## config.mk

```make
export PLATFORM = asap7
export DESIGN_NAME = neo_string_driver_flat
export DESIGN_NICKNAME = d
export VERILOG_FILES = /design/src/rtl/neo_pkg.sv /design/src/rtl/neo_string_driver_if.sv /design/src/rtl/neo_bit_encoder.sv /design/src/rtl/neo_string_driver.sv /design/src/flat_wrapper.sv
export SDC_FILE = /design/constraint.sdc
export NUM_CORES = 1
export LEC_CHECK = 0
export ABC_AREA = 1
export BUFFER_PORTS_ARGS = -buffer_cell BUFx2_ASAP7_75t_R
export CELL_PAD_IN_SITES_DETAIL_PLACEMENT = 1
export CELL_PAD_IN_SITES_GLOBAL_PLACEMENT = 2
export CORE_MARGIN = 0.5
export CORE_UTILIZATION = 38
export CORNER = BC
export DETAILED_ROUTE_END_ITERATION = 8
export HOLD_SLACK_MARGIN = 6.0
export PLACE_DENSITY_LB_ADDON = 0.1
export SYNTH_ARGS = -nofsm -noshare
export SYNTH_HDL_FRONTEND = slang
export SYNTH_HIERARCHICAL = 1
export SYNTH_MINIMUM_KEEP_SIZE = 0
export SYNTH_SLANG_ARGS = --single-unit
```

## constraint.sdc

```tcl
# times in ps, capacitances in fF
create_clock -name clk -period 250 [get_ports clk]
set_clock_uncertainty 10 [all_clocks]
set_input_delay 50 -clock clk [delete_from_list [all_inputs] [get_ports clk]]
set_output_delay 50 -clock clk [all_outputs]
set_load 1 [all_outputs]
```

## src/rtl/neo_pkg.sv

```systemverilog
// Shared types and default timing for the smart-LED string driver.
// Timing defaults assume a 100 MHz clock and WS2812/SK6812-class parts.
package neo_pkg;

    typedef enum logic [1:0] {
        IDLE       = 2'd0,
        WAIT_FIRST = 2'd1,
        SEND       = 2'd2,
        LATCH      = 2'd3
    } neo_state_e;

    localparam int GRB_BITS  = 24;
    localparam int GRBW_BITS = 32;

    localparam int DEF_NUM_LEDS     = 30;
    localparam int DEF_CLKS_PER_BIT = 120;
    localparam int DEF_T0H_CLKS     = 40;
    localparam int DEF_T1H_CLKS     = 70;
    localparam int DEF_RESET_CLKS   = 8000;

    function automatic int high_clks(input logic bit_val, input int t0h, input int t1h);
        return bit_val ? t1h : t0h;
    endfunction

endpackage

```

## src/rtl/neo_string_driver_if.sv

```systemverilog
// Pixel stream between the pattern source (master) and the string driver (slave).
interface neo_string_driver_if #(
    parameter int BITS_PER_LED = 32
) ();
    logic [BITS_PER_LED-1:0] pix_data;
    logic                    pix_valid;
    logic                    pix_ready;

    modport master (output pix_data, output pix_valid, input pix_ready);
    modport slave  (input pix_data, input pix_valid, output pix_ready);
endinterface

```

## src/rtl/neo_bit_encoder.sv

```systemverilog
// One encoded bit period: counter plus high-time compare.
// en/bit_val describe the upcoming cycle so the pulse level leaves a flop with no extra latency.
module neo_bit_encoder
    import neo_pkg::*;
#(
    parameter int CLKS_PER_BIT = DEF_CLKS_PER_BIT,
    parameter int T0H_CLKS     = DEF_T0H_CLKS,
    parameter int T1H_CLKS     = DEF_T1H_CLKS
) (
    input  logic clk,
    input  logic rst_n,
    input  logic en,
    input  logic bit_val,
    output logic level,
    output logic end_of_bit
);
    localparam int CW = $clog2(CLKS_PER_BIT);
    localparam logic [CW-1:0] LAST = CW'(CLKS_PER_BIT - 1);

    logic [CW-1:0] cnt_r;
    logic [CW-1:0] cnt_s;
    logic          en_r;
    logic          level_r;
    logic          level_s;

    // Next bit-cycle count and the pulse level that goes with it
    always_comb begin
        cnt_s   = '0;
        level_s = 1'b0;
        if (en && en_r && (cnt_r != LAST)) begin
            cnt_s = cnt_r + CW'(1);
        end else begin
            cnt_s = '0;
        end
        if (en) begin
            level_s = (cnt_s < CW'(high_clks(bit_val, T0H_CLKS, T1H_CLKS)));
        end else begin
            level_s = 1'b0;
        end
    end

    // Counter and output level registers
    always_ff @(posedge clk or negedge rst_n) begin
        if (!rst_n) begin
            en_r    <= 1'b0;
            cnt_r   <= '0;
            level_r <= 1'b0;
        end else begin
            en_r    <= en;
            cnt_r   <= cnt_s;
            level_r <= level_s;
        end
    end

    assign level      = level_r;
    assign end_of_bit = en_r & (cnt_r == LAST);

endmodule

```

## src/rtl/neo_string_driver.sv

```systemverilog
// Frame sequencer for a WS2812/SK6812 chain: start/done handshake, one-word
// prefetch buffer, MSB-first shifting, underrun flag and end-of-frame latch gap.
module neo_string_driver
    import neo_pkg::*;
#(
    parameter int NUM_LEDS     = DEF_NUM_LEDS,
    parameter int BITS_PER_LED = GRBW_BITS,
    parameter int CLKS_PER_BIT = DEF_CLKS_PER_BIT,
    parameter int T0H_CLKS     = DEF_T0H_CLKS,
    parameter int T1H_CLKS     = DEF_T1H_CLKS,
    parameter int RESET_CLKS   = DEF_RESET_CLKS
) (
    input  logic               clk,
    input  logic               rst_n,
    input  logic               start,
    neo_string_driver_if.slave pix,
    output logic               dout,
    output logic               busy,
    output logic               done,
    output logic               underrun
);
    localparam int PW = $clog2(NUM_LEDS + 1);
    localparam int IW = $clog2(BITS_PER_LED);
    localparam int LW = $clog2(RESET_CLKS + 1);

    neo_state_e              state_r, state_s;
    logic [BITS_PER_LED-1:0] shift_r, shift_s;
    logic [BITS_PER_LED-1:0] buf_r, buf_s;
    logic                    buf_full_r, buf_full_s;
    logic [PW-1:0]           acc_r, acc_s;
    logic [PW-1:0]           sent_r, sent_s;
    logic [IW-1:0]           bit_idx_r, bit_idx_s;
    logic [LW-1:0]           latch_r, latch_s;
    logic                    busy_r, busy_s;
    logic                    done_r, done_s;
    logic                    underrun_r, underrun_s;
    logic                    ready_r, ready_s;
    logic                    enc_en_s;
    logic                    xfer_s;
    logic                    eob_s;

    assign xfer_s = pix.pix_valid & ready_r;

    // Next-state, datapath and status computation
    always_comb begin
        state_s    = state_r;
        shift_s    = shift_r;
        buf_s      = buf_r;
        buf_full_s = buf_full_r;
        acc_s      = acc_r;
        sent_s     = sent_r;
        bit_idx_s  = bit_idx_r;
        latch_s    = latch_r;
        busy_s     = busy_r;
        done_s     = 1'b0;
        underrun_s = underrun_r;
        enc_en_s   = 1'b0;
        ready_s    = 1'b0;
        case (state_r)
            IDLE: begin
                // done_r blocks a start arriving in the same cycle as the done pulse
                if (start && !done_r) begin
                    state_s    = WAIT_FIRST;
                    busy_s     = 1'b1;
                    underrun_s = 1'b0;
                    acc_s      = '0;
                    sent_s     = '0;
                    bit_idx_s  = '0;
                    latch_s    = '0;
                    buf_full_s = 1'b0;
                end else begin
                    state_s = IDLE;
                end
            end
            WAIT_FIRST: begin
                if (xfer_s) begin
                    shift_s   = pix.pix_data;
                    acc_s     = acc_r + PW'(1);
                    bit_idx_s = '0;
                    enc_en_s  = 1'b1;
                    state_s   = SEND;
                end else begin
                    state_s = WAIT_FIRST;
                end
            end
            SEND: begin
                enc_en_s = 1'b1;
                if (eob_s && (bit_idx_r == IW'(BITS_PER_LED - 1))) begin
                    bit_idx_s = '0;
                    if (sent_r == PW'(NUM_LEDS - 1)) begin
                        sent_s   = sent_r + PW'(1);
                        enc_en_s = 1'b0;
                        latch_s  = '0;
                        state_s  = LATCH;
                    end else if (buf_full_r) begin
                        shift_s    = buf_r;
                        buf_full_s = 1'b0;
                        sent_s     = sent_r + PW'(1);
                    end else begin
                        underrun_s = 1'b1;
                        enc_en_s   = 1'b0;
                        latch_s    = '0;
                        state_s    = LATCH;
                    end
                end else if (eob_s) begin
                    shift_s   = {shift_r[BITS_PER_LED-2:0], 1'b0};
                    bit_idx_s = bit_idx_r + IW'(1);
                end else begin
                    shift_s = shift_r;
                end
                // A refill landing on the boundary cycle goes in after the buffer was drained
                if (xfer_s) begin
                    buf_s      = pix.pix_data;
                    buf_full_s = 1'b1;
                    acc_s      = acc_r + PW'(1);
                end else begin
                    buf_s = buf_r;
                end
            end
            LATCH: begin
                if (latch_r == LW'(RESET_CLKS - 1)) begin
                    done_s  = 1'b1;
                    busy_s  = 1'b0;
                    state_s = IDLE;
                end else begin
                    latch_s = latch_r + LW'(1);
                end
            end
            default: begin
                state_s = IDLE;
                busy_s  = 1'b0;
            end
        endcase
        if (state_s == WAIT_FIRST) begin
            ready_s = 1'b1;
        end else if (state_s == SEND) begin
            ready_s = !buf_full_s && (acc_s < PW'(NUM_LEDS));
        end else begin
            ready_s = 1'b0;
        end
    end

    // State, datapath and registered status outputs
    always_ff @(posedge clk or negedge rst_n) begin
        if (!rst_n) begin
            state_r    <= IDLE;
            shift_r    <= '0;
            buf_r      <= '0;
            buf_full_r <= 1'b0;
            acc_r      <= '0;
            sent_r     <= '0;
            bit_idx_r  <= '0;
            latch_r    <= '0;
            busy_r     <= 1'b0;
            done_r     <= 1'b0;
            underrun_r <= 1'b0;
            ready_r    <= 1'b0;
        end else begin
            state_r    <= state_s;
            shift_r    <= shift_s;
            buf_r      <= buf_s;
            buf_full_r <= buf_full_s;
            acc_r      <= acc_s;
            sent_r     <= sent_s;
            bit_idx_r  <= bit_idx_s;
            latch_r    <= latch_s;
            busy_r     <= busy_s;
            done_r     <= done_s;
            underrun_r <= underrun_s;
            ready_r    <= ready_s;
        end
    end

    neo_bit_encoder #(
        .CLKS_PER_BIT (CLKS_PER_BIT),
        .T0H_CLKS     (T0H_CLKS),
        .T1H_CLKS     (T1H_CLKS)
    ) u_enc (
        .clk        (clk),
        .rst_n      (rst_n),
        .en         (enc_en_s),
        .bit_val    (shift_s[BITS_PER_LED-1]),
        .level      (dout),
        .end_of_bit (eob_s)
    );

    assign pix.pix_ready = ready_r;
    assign busy          = busy_r;
    assign done          = done_r;
    assign underrun      = underrun_r;

endmodule

```

## src/flat_wrapper.sv

```systemverilog
// flat-port wrapper written by rule: the top's interface ports become plain ports
module neo_string_driver_flat import neo_pkg::*;
#(
    parameter int NUM_LEDS     = DEF_NUM_LEDS,
    parameter int BITS_PER_LED = GRBW_BITS,
    parameter int CLKS_PER_BIT = DEF_CLKS_PER_BIT,
    parameter int T0H_CLKS     = DEF_T0H_CLKS,
    parameter int T1H_CLKS     = DEF_T1H_CLKS,
    parameter int RESET_CLKS   = DEF_RESET_CLKS
)
  (clk, rst_n, start, dout, busy, done, underrun, pix_pix_data, pix_pix_valid, pix_pix_ready);
  neo_string_driver_if #(.BITS_PER_LED(BITS_PER_LED)) pix_i ();
  input  logic clk;
  input  logic rst_n;
  input  logic start;
  output logic dout;
  output logic busy;
  output logic done;
  output logic underrun;
  input wire logic [$bits(pix_i.pix_data)-1:0] pix_pix_data;
  input wire logic [$bits(pix_i.pix_valid)-1:0] pix_pix_valid;
  output wire logic [$bits(pix_i.pix_ready)-1:0] pix_pix_ready;
  assign pix_i.pix_data = pix_pix_data;
  assign pix_i.pix_valid = pix_pix_valid;
  assign pix_pix_ready = pix_i.pix_ready;
  neo_string_driver #(.NUM_LEDS(NUM_LEDS), .BITS_PER_LED(BITS_PER_LED), .CLKS_PER_BIT(CLKS_PER_BIT), .T0H_CLKS(T0H_CLKS), .T1H_CLKS(T1H_CLKS), .RESET_CLKS(RESET_CLKS)) u_core (.clk(clk), .rst_n(rst_n), .start(start), .pix(pix_i), .dout(dout), .busy(busy), .done(done), .underrun(underrun));
endmodule
```

After elaboration in Yosys (flattened, before gate mapping)
Cells that the tools add are included.

storage, ports and cells
  output and inout bits = 5
  memory bits (writable) = 0
  register bits after elaboration = 108
  logic and storage cells = 124
  memories = 0
  bits in latches = 0
  memory bits (read-only) = 0
  input bits = 36

cells by class
  shift operators = 0
  div/mod/pow operators = 0
  multiplexer cells = 56
  bitwise operators = 2
  equality and inequality tests = 22
  $add $sub $neg = 5
  reductions and logical operators = 21
  $mul = 0
  order comparisons = 2

operators by type and width
  cell                     number
  $mux W32                 5
  $mux W13                 5
  $pmux W32 S2             1
  $mux W5                  9
  $pmux W13 S3             1
  $mux W1                  20
  $pmux W5 S2              2
  $add A5 B1 Y5 const B    3
  $pmux W5 S3              1
  $reduce_and A5 Y1        3
  $mux W7                  2
  $add A13 B1 Y13 const B  1
  $eq A13 B13 Y1 const B   1
  $eq A5 B5 Y1 const B     2
  $mux W2                  5
  $ne A2 B1 Y1 const B     4
  $pmux W1 S2              4
  $pmux W2 S4              1
  $reduce_and A4 Y1        2
  $add A7 B1 Y7 const B    1
  $eq A7 B7 Y1 const B     1
  $lt A7 B7 Y1             1
  $ne A7 B7 Y1 const B     1
  $eq A2 B2 Y1 const B     3
  15 further kinds         29

Depth between registers and ports, before layout
  depth after elaboration = 10
  depth in mapped cells = 12
  gate-level depth less buffers = 12

Hierarchy
Netlist, hierarchy kept.

by module, submodules not included
  module             cells an instance  seq. area each (um^2)  area an instance (um^2)  times used
  neo_string_driver  659                37.529                 88.676                   1
  neo_bit_encoder    55                 3.412                  7.990                    1

Worst setup path before layout
OpenSTA, ideal clock, no wires.

  path kind = reg2reg
  start = reg u_core.u_enc.cnt_r[4]
  end = reg u_core.u_enc.level_r (netlist: u_core/u_enc/level)
  data required time = 234.1 ps
  arrival time = 267.7 ps
  buffers on the path = 0
  slack = -33.6 ps
  clock period less this slack = 283.6 ps
  setup time = 5.9 ps
  cell stages (with the launch flop) = 12
  cells stage by stage = DFFASRHQNx1 -> NOR2x2 -> AND5x1 -> INVx1 -> NOR3x1 -> OAI21x1 -> AND2x2 -> OAI21x1 -> INVx1 -> OAI21x1 -> AOI21x1 -> NOR2x2

between the ends
  cells in the longest elaborated chain, start to end = 10
  elaborated cells between the ends (all ways) = 16
  classes of those cells = 1 x add/sub; 1 x order compare; 2 x eq/ne; 8 x mux; 1 x bitwise; 3 x reduce/logical

ends and longest elaborated chain
  item                               line                     RTL
  start: declaration                 neo_bit_encoder.sv:20    logic [CW-1:0] cnt_r;
  start signal: assignment           neo_bit_encoder.sv:50    cnt_r <= cnt_s;
  $eq A7 B7 Y1 (*)                   neo_bit_encoder.sv:56    assign end_of_bit = en_r & (cnt_r == LAST);
  $and A1 B1 Y1 (*)                  neo_bit_encoder.sv:56
  net u_core.eob_s                   neo_string_driver.sv:40  logic eob_s;
  $logic_and A1 B1 Y1 (*)            neo_string_driver.sv:88  if (eob_s && (bit_idx_r == IW'(BITS_PER_LED - 1))) begin
  $mux W1 (*)                        neo_string_driver.sv:88
  $pmux W1 S2 (*)                    neo_string_driver.sv:59  case (state_r)
  net u_core.enc_en_s                neo_string_driver.sv:38  logic enc_en_s;
  $logic_and A1 B1 Y1 (2 in series)  neo_bit_encoder.sv:30    if (en && en_r && (cnt_r != LAST)) begin
  $mux W7                            neo_bit_encoder.sv:30
  $lt A7 B7 Y1                       neo_bit_encoder.sv:36    level_s = (cnt_s < CW'(high_clks(bit_val, T0H_CLKS, T1H_CLKS)));
  $mux W1 (*)                        neo_bit_encoder.sv:35    if (en) begin
  net u_core.u_enc.level_s           neo_bit_encoder.sv:24    logic level_s;
  end signal: assignment             neo_bit_encoder.sv:51    level_r <= level_s;
  end: declaration                   neo_bit_encoder.sv:23    logic level_r;

The timed path passes the listed nets; every way through them passes the cells marked *. The select of a mux whose other input is x is not followed.
A chain may end at the register's enable or synchronous reset.

Final worst setup path
  start = reg u_core.u_enc.cnt_r[3]
  end = reg u_core.u_enc.level_r (netlist: u_core/u_enc/level)

between the ends
  cells in the longest elaborated chain, start to end = 10
  elaborated cells between the ends (all ways) = 16
  classes of those cells = 1 x add/sub; 1 x order compare; 2 x eq/ne; 8 x mux; 1 x bitwise; 3 x reduce/logical

ends and longest elaborated chain
  item                               line                     RTL
  $eq A7 B7 Y1                       neo_bit_encoder.sv:56
  $and A1 B1 Y1                      neo_bit_encoder.sv:56
  net u_core.eob_s                   neo_string_driver.sv:40
  $logic_and A1 B1 Y1                neo_string_driver.sv:88
  $mux W1                            neo_string_driver.sv:88
  $pmux W1 S2                        neo_string_driver.sv:59
  net u_core.enc_en_s                neo_string_driver.sv:38
  $logic_and A1 B1 Y1 (2 in series)  neo_bit_encoder.sv:30
  $mux W7                            neo_bit_encoder.sv:30
  net u_core.u_enc.cnt_s[6]          neo_bit_encoder.sv:21    logic [CW-1:0] cnt_s;
  $lt A7 B7 Y1                       neo_bit_encoder.sv:36
  $mux W1                            neo_bit_encoder.sv:35
  net u_core.u_enc.level_s           neo_bit_encoder.sv:24

The timed path passes the listed nets, and every way through them passes these cells. The select of a mux whose other input is x is not followed.

==> impl_metrics.tcl <==
set metrics [dict create \
    outcome "complete, no violations" \
    dieHeight_um 16.95 \
    grt_pass1_wl_mm 3.087 \
    hp-class "primary input to asynchronous set/reset pin" \
    synth_top_area_cell "DFFASRHQNx1" \
    finalCriticalPeriod_ps 239.9 \
    via_per_inst 6.124 \
    r2r_slack_ps 10 \
    gr-usage-all-layers 0.08281 \
    grt_pass1_vias 6594 \
    syn2layout_area_growth_pct 16.77 \
    n_antenna_cell 0 \
    clock_tree.root_cell "BUFx4" \
    slew_viol_final 0 \
    insertion_delay_ps 51 \
    cp.arrival_ps 278 \
    dp.cells 980 \
    yosysUniqueCellTypes 32 \
    initial_core_util 0.3888 \
    postSynth.asyncResetShare 1.000 \
    tns_ps 0 \
    dr.pass1.iters 2 \
    syn_avg_cell_area_um2 0.1354 \
    rr_worst_depth 12 \
    synthCells 714 \
    drtIter0Drc 55 \
    rows 58 \
    wl_per_cell_um 1.786 \
    drive_above_1_share 0.2365 \
    cts.sinks 108 \
    top_layer "M5" \
    multi_input_area_um2 48.08 \
    maxCapViolations 0 \
    final_util 0.4540 \
    syn_area_um2 96.67 \
    place_congestion 0.5295 \
    hold_violations 0 \
    cts_buffers 9 \
    crit_path_max_incr_delay_ps 49 \
    fin_crit_sh 0.9598 \
    rsz0062_at_grt "false" \
    p_int_mw 1.012 \
    path_cells "INVx2, NOR2x1, AND5x2, INVx2, NOR3x1, OAI21x1, AND2x2, OAI21x1, AOI21x1, OAI21x1, NAND2x1, NOR2x2" \
    ys_seq_area_frac 0.4235 \
    clk_pin_slew_worst_paths_ps 23 \
    worst_pin_slew_ps 111.0 \
    num_vias 6253 \
    p_leak_nw 64.93 \
    dp_worst_setup_slack_ps 6.290 \
    power.total_mw 1.498 \
    portBuffers 40 \
    place_area_um2 109.1 \
    hold_slack_ps 11.63 \
    ioPinCount 41 \
    combPwrFrac 0.234 \
    yosys_warnings 34 \
    clkPwrFrac 0.257 \
    slowest_stage "DFFASRHQNx1" \
    cts_max_level 3 \
    m2Wirelength_um 777 \
    tritoncts "built" \
    detail_route.wirelength_mm 1.823 \
    stdcell_area_um2 112.9 \
    clock_path_buffers 2 \
    power_switching_share 0.3246 \
    netlist.area_leader.share 0.4235 \
    drc 0 \
    wl_m4_um 58 \
    required_ps 288 \
    vdd_drop_max_mv 4.688 \
    drtAntennaViolNets 0 \
    path_max_fanout 5 \
    path_class "register to register" \
    power_density_nw_per_um2 13270 \
    core_area_um2 248.6 \
    grt_max_degree 56 \
    r2r-end "u_core/u_enc/level" \
    grt_overflow_total 0 \
    m3_length_um 955 \
    cpMostUsedCell "OAI21x1" \
    synthTopCellsByArea "DFFASRHQNx1, NAND2x1, OAI21x1" \
    post-dp-hpwl_mm 1.306 \
    ys_seq_elements 108 \
    worst_setup_path_start_kind "register" \
    fp.dieW_um 16.95 \
    layout.nets 936 \
    yosys_most_used_dff "DFFASRHQNx1" \
    critPathCaptureType "register" \
    setup_viol 0 \
    die_area_um2 287.3 \
    layout_setup_ws_ps 10.06 \
    r2r-start "u_core/u_enc/cnt_r[3]" \
    layoutNonFillerInstCount 1021 \
    pwr-share-seq 0.509 \
    max_freq_mhz 4168 \
    slew_headroom 0.6532 \
    fillCellCount 1640 \
    switching_power_mw 0.4862 \
    seqCellArea_um2 40.94 \
]
## what timing repair did
item / 4_1_cts / 5_1_grt
hold buffers: 17 / 0
setup buffers: 0 / 8
endpoints found under the setup margin: 0 / 9
resized for setup: 0 / 0
endpoints found under the hold margin: 22 / 0
## sequential cells by signal, summed over array words and instances (netlist names), 2 cells and up
| register | flops |
|---|---|
| u_core/shift_r | 32 |
| u_core/bit_idx_r | 5 |
| u_core/buf_r | 32 |
| u_core/sent_r | 5 |
| u_core/latch_r | 13 |
| u_core/u_enc/cnt_r | 7 |
| u_core/acc_r | 5 |
| u_core/state_r | 2 |
## critical path, delay by kind of cell (launching register included)
| kind | cells | cell delay (ps) |
|---|---|---|
| AND/OR/NAND/NOR | 6 | 89 |
| AO/OA/AOI/OAI | 4 | 66 |
| flip-flops | 1 | 49 |
| buffers and inverters | 2 | 22 |
## placed cells by master, fill, tap and decap left out, drive strengths merged, types with 15 or more instances in the layout
cell	instances
TIEHI	108
DFFASRHQN	108
AOI21	46
AO21	28
OAI21	65
INV	123
OAI22	15
OA21	21
BUF	111
NAND2	154
NOR2	62
AND2	27
## per-layer routing
| metal | vias to the layer above | global-route usage |
|---|---|---|
| M3 | 149 | 0.1778 |
| M2 | 3589 | 0.1928 |
| M4 | 33 | 0.01280 |
| M7 | - | 0 |
| M6 | 0 | 0 |
| M1 | 2482 | - |
| M5 | 0 | 0.01906 |
## cells by family (layout without fill, tap and decap cells)
logic type / Yosys count / in the layout / share of synthesized area
AOI/OAI and AO/OA: 180 / 180 / 0.2110
xor gates and xnor gates: 7 / 7 / 0.01161
buffers and inverters: 149 / 234 / 0.08054
DFF: 108 / 108 / 0.4235
other: 2 / 108 / 0.0009050
and+or+nand+nor: 268 / 268 / 0.2724
## worst max path at each step
stage	from	endpoint	slack (ps)
finish	u_core/u_enc/cnt_r[3]	u_core/u_enc/level	10
global route	u_core/u_enc/cnt_r[3]	u_core/u_enc/level	0.8
CTS	u_core/u_enc/cnt_r[3]	u_core/u_enc/level	4
detailed placement	u_core/u_enc/cnt_r[3]	u_core/u_enc/level	6
global placement	u_core/u_enc/cnt_r[3]	u_core/u_enc/level	11
floorplan	u_core/sent_r[1]	u_core/u_enc/level	-10
## cell usage after synthesis, types with 3 or more instances
library cell	number
AND2x2	27
NAND3x1	5
DFFASRHQNx1	108
AOI22x1	3
BUFx3	10
INVx2	8
OAI21x1	65
XOR2x2	5
BUFx2	16
NAND2x1	136
NOR2x1	53
NOR2x2	9
OA21x2	21
OAI22x1	15
INVx1	112
AOI21x1	46
NAND2x2	18
AND3x1	8
NOR3x1	4
AO21x1	28
## power by group through the flow
stage / Combinational, mW / Sequential (mW) / Clock [mW]
5_1_grt: 0.374 / 0.768 / 0.409
6_report: 0.351 / 0.762 / 0.385
4_1_cts: 0.353 / 0.763 / 0.394
2_1_floorplan: 0.287 / 0.773 / 0
3_3_place_gp: 0.339 / 0.780 / 0
3_5_place_dp: 0.345 / 0.781 / 0
## layout make-up
type / count / share of cell area
inverter: 121 / 0.04857
clock inverter: 2 / 0.001679
tap: 116 / 0.02997
sequential: 108 / 0.3627
timing repair buffer: 97 / 0.07505
clock buffer: 14 / 0.01421
multi-input combinational: 455 / 0.4260
tie: 108 / 0.04185
Note: power is estimated with default switching activity, not from simulation.
